**src/rtl/rotator_multiplier.sv**
```systemverilog
// ---------------------------------------------------------------------------
// rotator_multiplier
//
// Pipelined complex multiplier placed directly after the twiddle (rotator)
// memory of the FFT datapath. Every cycle it may accept one complex sample
// together with its Q1.16 rotator and produces the rounded, rescaled and
// saturated complex product three cycles later. It also tags the last
// sample of every frame of N consecutive valid samples.
//
// Pipeline:
//   stage 1 : register sample, rotator, valid, and the frame "last" tag
//   stage 2 : register the four partial products
//   stage 3 : sum, round half up, shift by FRAC, saturate, register outputs
//
// Ports:
//   clk           in   rising-edge clock
//   rst           in   synchronous active-high reset
//   data_valid    in   sample and rotator are presented this cycle
//   data_real     in   [DW-1:0] signed sample real part
//   data_img      in   [DW-1:0] signed sample imaginary part
//   rotator_real  in   [RW-1:0] signed Q1.16 rotator real part
//   rotator_img   in   [RW-1:0] signed Q1.16 rotator imaginary part
//   out_valid     out  product valid
//   out_real      out  [DW-1:0] signed product real part
//   out_img       out  [DW-1:0] signed product imaginary part
//   out_last      out  high with the N-th valid output of a frame
//   out_sat       out  real and/or imaginary part was saturated
// ---------------------------------------------------------------------------
module rotator_multiplier #(
  parameter int DW   = 16,
  parameter int RW   = 18,
  parameter int FRAC = 16,
  parameter int N    = 8
) (
  input  logic          clk,
  input  logic          rst,
  input  logic          data_valid,
  input  logic [DW-1:0] data_real,
  input  logic [DW-1:0] data_img,
  input  logic [RW-1:0] rotator_real,
  input  logic [RW-1:0] rotator_img,
  output logic          out_valid,
  output logic [DW-1:0] out_real,
  output logic [DW-1:0] out_img,
  output logic          out_last,
  output logic          out_sat
);

  // Counter width; a frame of one sample still needs a 1-bit counter.
  localparam int CW = (N > 1) ? $clog2(N) : 1;
  // Product width and sum width (one extra bit so the sum cannot overflow).
  localparam int PW = DW + RW;
  localparam int SW = PW + 1;

  localparam logic [CW-1:0]        CNT_LAST = CW'(N - 1);
  localparam logic signed [SW-1:0] HALF     = SW'(2 ** (FRAC - 1));
  localparam logic signed [SW-1:0] MAX_OUT  = SW'(2 ** (DW - 1) - 1);
  localparam logic signed [SW-1:0] MIN_OUT  = SW'(-(2 ** (DW - 1)));

  // ------------------------------------------------------------------------
  // Stage 1 state
  // ------------------------------------------------------------------------
  logic [CW-1:0]        cnt;
  logic                 s1_valid;
  logic                 s1_last;
  logic signed [DW-1:0] s1_dr;
  logic signed [DW-1:0] s1_di;
  logic signed [RW-1:0] s1_rr;
  logic signed [RW-1:0] s1_ri;

  // ------------------------------------------------------------------------
  // Stage 2 state
  // ------------------------------------------------------------------------
  logic                 s2_valid;
  logic                 s2_last;
  logic signed [PW-1:0] s2_rr;
  logic signed [PW-1:0] s2_ii;
  logic signed [PW-1:0] s2_ri;
  logic signed [PW-1:0] s2_ir;

  // ------------------------------------------------------------------------
  // Combinational products and stage-3 arithmetic
  // ------------------------------------------------------------------------
  logic signed [PW-1:0] prod_rr;
  logic signed [PW-1:0] prod_ii;
  logic signed [PW-1:0] prod_ri;
  logic signed [PW-1:0] prod_ir;

  logic signed [SW-1:0] sum_re;
  logic signed [SW-1:0] sum_im;
  logic signed [SW-1:0] scaled_re;
  logic signed [SW-1:0] scaled_im;
  logic signed [DW-1:0] clip_re;
  logic signed [DW-1:0] clip_im;
  logic                 sat_re;
  logic                 sat_im;

  // Stage 1: capture the sample and rotator, and derive the frame tag.
  // The frame counter restarts whenever data_valid drops, so a gap aborts
  // a partial frame exactly like the rotator memory's own address counter.
  // The data registers only load on valid cycles and otherwise hold.
  always_ff @(posedge clk) begin
    if (rst) begin
      cnt      <= '0;
      s1_valid <= 1'b0;
      s1_last  <= 1'b0;
      s1_dr    <= '0;
      s1_di    <= '0;
      s1_rr    <= '0;
      s1_ri    <= '0;
    end else begin
      s1_valid <= data_valid;
      s1_last  <= data_valid && (cnt == CNT_LAST);
      if (data_valid) begin
        cnt   <= (cnt == CNT_LAST) ? '0 : cnt + CW'(1);
        s1_dr <= data_real;
        s1_di <= data_img;
        s1_rr <= rotator_real;
        s1_ri <= rotator_img;
      end else begin
        cnt <= '0;
      end
    end
  end

  // The four partial products. Operands are sign-extended to the full
  // product width first so the multiply is done at DW+RW bits.
  assign prod_rr = PW'(s1_dr) * PW'(s1_rr);
  assign prod_ii = PW'(s1_di) * PW'(s1_ri);
  assign prod_ri = PW'(s1_dr) * PW'(s1_ri);
  assign prod_ir = PW'(s1_di) * PW'(s1_rr);

  // Stage 2: register the partial products alongside valid and last.
  always_ff @(posedge clk) begin
    if (rst) begin
      s2_valid <= 1'b0;
      s2_last  <= 1'b0;
      s2_rr    <= '0;
      s2_ii    <= '0;
      s2_ri    <= '0;
      s2_ir    <= '0;
    end else begin
      s2_valid <= s1_valid;
      s2_last  <= s1_last;
      if (s1_valid) begin
        s2_rr <= prod_rr;
        s2_ii <= prod_ii;
        s2_ri <= prod_ri;
        s2_ir <= prod_ir;
      end
    end
  end

  // Complex sums, then round half up: adding half an LSB before the
  // arithmetic shift turns the floor of the shift into round-half-up.
  always_comb begin
    sum_re    = SW'(s2_rr) - SW'(s2_ii);
    sum_im    = SW'(s2_ri) + SW'(s2_ir);
    scaled_re = (sum_re + HALF) >>> FRAC;
    scaled_im = (sum_im + HALF) >>> FRAC;
  end

  // Clamp each part to the signed DW range and flag when clamping happened.
  // Only -1.0 * -1.0 style corner cases and large-magnitude rotations can
  // exceed the range, since |rotator| is nominally at most 1.0.
  always_comb begin
    sat_re  = 1'b0;
    sat_im  = 1'b0;
    clip_re = scaled_re[DW-1:0];
    clip_im = scaled_im[DW-1:0];
    if (scaled_re > MAX_OUT) begin
      clip_re = MAX_OUT[DW-1:0];
      sat_re  = 1'b1;
    end else if (scaled_re < MIN_OUT) begin
      clip_re = MIN_OUT[DW-1:0];
      sat_re  = 1'b1;
    end
    if (scaled_im > MAX_OUT) begin
      clip_im = MAX_OUT[DW-1:0];
      sat_im  = 1'b1;
    end else if (scaled_im < MIN_OUT) begin
      clip_im = MIN_OUT[DW-1:0];
      sat_im  = 1'b1;
    end
  end

  // Stage 3: output registers. The status bits are gated by the stage valid
  // so they can never be seen high while out_valid is low; the data fields
  // hold their last value across bubbles.
  always_ff @(posedge clk) begin
    if (rst) begin
      out_valid <= 1'b0;
      out_last  <= 1'b0;
      out_sat   <= 1'b0;
      out_real  <= '0;
      out_img   <= '0;
    end else begin
      out_valid <= s2_valid;
      out_last  <= s2_valid && s2_last;
      out_sat   <= s2_valid && (sat_re || sat_im);
      if (s2_valid) begin
        out_real <= clip_re;
        out_img  <= clip_im;
      end
    end
  end

endmodule

```
**config.mk**
```make
export PLATFORM = ihp-sg13g2
export DESIGN_NAME = rotator_multiplier
export DESIGN_NICKNAME = d
export VERILOG_FILES = /design/src/rtl/rotator_multiplier.sv
export SDC_FILE = /design/constraint.sdc
export NUM_CORES = 2
export LEC_CHECK = 0
export ABC_AREA = 1
export BUFFER_PORTS_ARGS = -buffer_cell sg13g2_buf_2
export CAP_MARGIN = 30
export CORE_MARGIN = 20
export CORE_UTILIZATION = 45
export DETAILED_ROUTE_END_ITERATION = 12
export GPL_TIMING_DRIVEN = 0
export SYNTH_ARGS = -nofsm -noshare
export SYNTH_HDL_FRONTEND = slang
export SYNTH_SLANG_ARGS = --single-unit
```
**constraint.sdc**
```tcl
create_clock -name clk -period 5.1 [get_ports clk]
set_clock_uncertainty 0.05 [all_clocks]
set_input_delay 0.255 -clock clk [delete_from_list [all_inputs] [get_ports clk]]
set_output_delay 0.255 -clock clk [all_outputs]
set_load 0.05 [all_outputs]
```
# == Yosys cells after proc, flatten, opt, wreduce, memory -nomap -nowiden ==
# Cells that the tools add are included.
# op_classes
eq_ne,1
n_addsub,5
reduce_logical,5
multipliers,4
order_cmp,4
muxes,8
bitwise,1
# op_table
cell,count
16-bit by 18-bit multiplier with 34-bit output,4
35-bit by 17-bit adder with 35-bit output (second input constant),2
16-bit 2-to-1 mux,4
19-bit by 16-bit > comparator with 1-bit output (second input constant),2
19-bit by 16-bit < comparator with 1-bit output (second input constant),2
34-bit by 34-bit adder with 35-bit output,1
34-bit by 34-bit subtractor with 35-bit output,1
1-bit 2-to-1 mux,4
3-bit by 1-bit adder with 3-bit output (second input constant),1
3-bit == test (second input constant),1
1-bit logical AND,3
3-bit OR reduction,1
1-bit logical OR,1
1-bit inverter,1
# totals
in_bits,71
ff_bits,246
output_inout_bits,35

# == Depth between registers and ports, before layout ==
# logic_depth
ltp_word,7
mapped_depth,57
depth_no_buf,54

# == Least setup slack after synthesis ==
# Ideal clock, no wire load.
# synth_path
kind,flip-flop to flip-flop
startpoint,register s1_rr[4]
endpoint,register s2_rr[33]
slack_ns,1.404
path_stages_with_launch,44
period_less_slack_ns,3.696
t_required_ns,4.932
arrival_ns,3.528
cell_sequence,dfrbpq_1 buf_16 buf_16 buf_16 buf_8 nor2_1 xnor2_1 xnor2_1 xnor2_1 xor2_1 xor2_1 xor2_1 xor2_1 xor2_1 xor2_1 xor2_1 nand2_1 nor2b_1 [... 8 more ...] nand2_2 nand2_2 nand2_2 nand2_2 nand2_2 nand2_2 nand2_2 nand2_2 nand2_2 nand2_2 nand2_2 nand3_1 nand3_1 buf_4 nand3_1 nand2_2 nor2_2 nor2_2
# synth_between
elab_chain_len,1
# synth_lines
element,line,source
start: declaration,68,logic signed [RW-1:0] s1_rr;
start signal: assignment,118,s1_rr <= rotator_real;
16-bit by 18-bit multiplier with 34-bit output,128,assign prod_rr = PW'(s1_dr) * PW'(s1_rr);
end signal: assignment,146,s2_rr <= prod_rr;
end: declaration,76,logic signed [PW-1:0] s2_rr;
# No other way between the ends.
# A chain may end at the register's enable or synchronous reset.

# == Worst setup path after layout ==
# layout_path
startpoint,register s1_di[0]
endpoint,register s2_ir[32]
# layout_between
elab_chain_len,1
# layout_lines
element,line,source
start: declaration,67,logic signed [DW-1:0] s1_di;
start signal: assignment,117,s1_di <= data_img;
16-bit by 18-bit multiplier with 34-bit output,131,assign prod_ir = PW'(s1_di) * PW'(s1_rr);
end signal: assignment,149,s2_ir <= prod_ir;
end: declaration,79,logic signed [PW-1:0] s2_ir;
# No other way between the ends.

==> metrics.cfg <==
[setup_path]
arrival_ns=5.06
critical_path.top_delay_family=simple AND/OR/NAND/NOR gates
critPathMostFrequentCell=nand2_2
worstSetupStartpointType=flop
slowest_stage=xnor2_1
worstSetupPathType=flop to flop
required_ns=5.20
max_stage_delay_ns=0.46
path_buf_inv=8
crit_fanout=8
cp-end-kind=flop

[floorplan]
ioPinCount=106
start_util_pct=45.3
core_area_sq_um=251000
std_cell_rows=132
dieHeight_microns=542
die_w_microns=542
die_area_sq_um=294000
tap_cells=0

[power]
swShare_pct=46.8
p_switching_mw=7.49
ir_worst_vdd_v=0.0104
cellLeakagePower_nw=8380
p_per_area_nw_per_um2=127
p_seq_share_pct=18.7
comb_power_share_pct=69.4
clock_power_share_pct=11.8
intPower_mw=8.52

[synth]
yosys.area.top_type=xnor2_1
synth.top_cells.by_area=xnor2_1 16%, xor2_1 15%, nand2_1 13%
synthFlopType=dfrbpq_1
yosys.area.top_type_share_pct=15.9
synth.avg_cell_area_sq_um=11.0
yosys_warnings=1
seq_area_frac_synth_pct=10.6
netlist_instances=10300
synth-seq-cells=246
netlist_area_sq_um=114000
synth.distinct_cells=37

[final_layout]
n_fill_cell=15500
fin_util_pct=50.5
layout_common_cells=1919 x nand2_1, 1243 x xnor2_1, 1153 x xor2_1
final_nets=11500
area.growth.synth_to_final_pct=11.5
drive_above_1_share_pct=10.6
mostFrequentLayoutCell=nand2_1
layoutNonFillerInstCount=11500
stdcell_area_sq_um=127000

[clock_network]
clk_latency_ns=0.31
cts_made_buffers=40
cts_max_path_buffers=3
cts_max_level=3
cts_sinks=246
cts_tree=done
clkTransAtPathRegs_ns=0.03
root_buffer=buf_16

[grt]
grt_pass1_vias=61900
overflow=0
grt_max_degree=9
grt_pass1_wl_microns=477000
grt_use_total_pct=14.4
antenna_found_initial=3

[placement]
dp_hpwl_microns=294000
routabilityCongestion=0.535
port_buffers=103
dpl_cell_area_sq_um=119000
dpl.cell_count=11000

[flow_run]
maxCapViolCount=0

[route]
routed_wl_microns=344000
ant_nets=0
drc=0
dr_wl_metal4_microns=35900
routed_via_density=5.98
metal3_length_microns=151000
wl_per_cell_microns=30.0
dr.first_iter.drc_count=4737
drt_pass1_iterations=5
route.vias.total=68500
wl_metal2_microns=154000

[timing]
period_needed_ns=4.96
finalCritPeriodShare_pct=97.3
drv_fanout=0
slew_headroom_pct=74.3
rsz0062_at_grt=yes
fmax_ghz=0.202
hold_violations=0
tightest_slew_ns=0.644
drv_slew=0
setup_viol=0

[run_status]
status=completed

[worst_hold_path]
hp-class=primary input to flop

## metrics by stage
| step | hold WS [ns] | setup WS (ns) | TNS [ns] | power [mW] |
|---|---|---|---|---|
| floorplan | 0.194 | 1.40 | 0 | 10.6 |
| global placement | 0.197 | 0.149 | 0 | 13.0 |
| detailed placement | 0.198 | -1.20 | -20.35 | 13.4 |
| CTS | 0.00354 | -0.0410 | -0.0410 | 15.4 |
| global route | 0.000649 | -0.272 | -0.948 | 17.1 |
| finish | 0.0945 | 0.140 | 0 | 16.0 |
## power by group through the flow
stage / Clock [mW] / Combinational (mW) / Sequential, mW
5_1_grt: 1.97 / 12.1 / 3.02
3_5_place_dp: 0 / 10.3 / 3.02
4_1_cts: 1.89 / 10.5 / 3.00
2_1_floorplan: 0 / 7.56 / 3.02
3_3_place_gp: 0 / 10.0 / 3.01
6_report: 1.90 / 11.1 / 3.00
## metal layers
layer   up-vias  share of wire (%)  global-route usage [%]
Metal1    34300                  -                       -
Metal2    30600                 45                    31.8
Metal3     3351                 44                    23.7
Metal4      194                 10                    2.73
Metal5        -                1.1                   0.162
## registers in the layout, summed over array words and instances (netlist names)
name	count
s2_ii	34
s1_ri	18
s1_dr	16
s2_ir	34
cnt	3
s2_ri	34
out_real	16
s1_valid	1
out_last	1
s1_di	16
s1_last	1
out_img	16
out_valid	1
out_sat	1
s2_valid	1
s1_rr	18
s2_last	1
s2_rr	34
## worst paths after layout
path / startpoint / endpoint / slack (ns) / cells past startpoint
hold / removal: data_img[1] / s1_di[1] / 0.09 / 3
setup reg to reg: s1_di[0] / s2_ir[32] / 0.14 / 39
setup / recovery: s1_di[0] / s2_ir[32] / 0.14 / 39
hold reg to reg: s1_last / s2_last / 0.20 / 1
## layout make-up
| type | count | area [sq um] | share of cell area [%] |
|---|---|---|---|
| clock inverter | 2 | 10.9 | 0.00860 |
| sequential | 246 | 12100 | 9.54 |
| clock buffer | 41 | 1860 | 1.47 |
| buffer | 510 | 8240 | 6.51 |
| antenna | 9 | 49.0 | 0.0387 |
| tie | 246 | 1790 | 1.41 |
| inverter | 998 | 5520 | 4.37 |
| multi-input combinational | 8585 | 88500 | 69.9 |
| timing repair buffer | 829 | 8530 | 6.74 |
## cells by family (layout without fill, tap and decap cells)
kind of cell           Yosys count  count (layout)  share of synthesized area [%]
AND/OR/NAND/NOR               4493            4493                           32.2
AO/OA/AOI/OAI                 1696            1696                           14.7
XOR/XNOR                      2396            2396                           30.6
buffers and inverters         1509            2380                           11.8
flip-flops                     246             246                           10.6
other                            1             255                        0.00639
## Yosys cell counts (all sizes together), types with 108 or more instances
cell,count
nand3,374
and2,351
buf,511
nor2,806
a22oi,108
a21o,299
dfrbpq,246
nand2,2231
inv,998
nand2b,334
xnor2,1243
xor2,1153
a21oi,835
o21ai,453
nor2b,251
## timing repair
item	4_1_cts	5_1_grt
hold buffers	1	13
resized for setup	279	346
endpoints found under the hold margin	2	13
pin swaps	69	279
endpoints found under the setup margin	43	27
setup buffers	93	286
## tightest hold or removal path, stage by stage
cell,delay (ns)
buf_2,0.06
inv_1,0.03
a21oi_1,0.06
(Power assumes the default switching activity.)
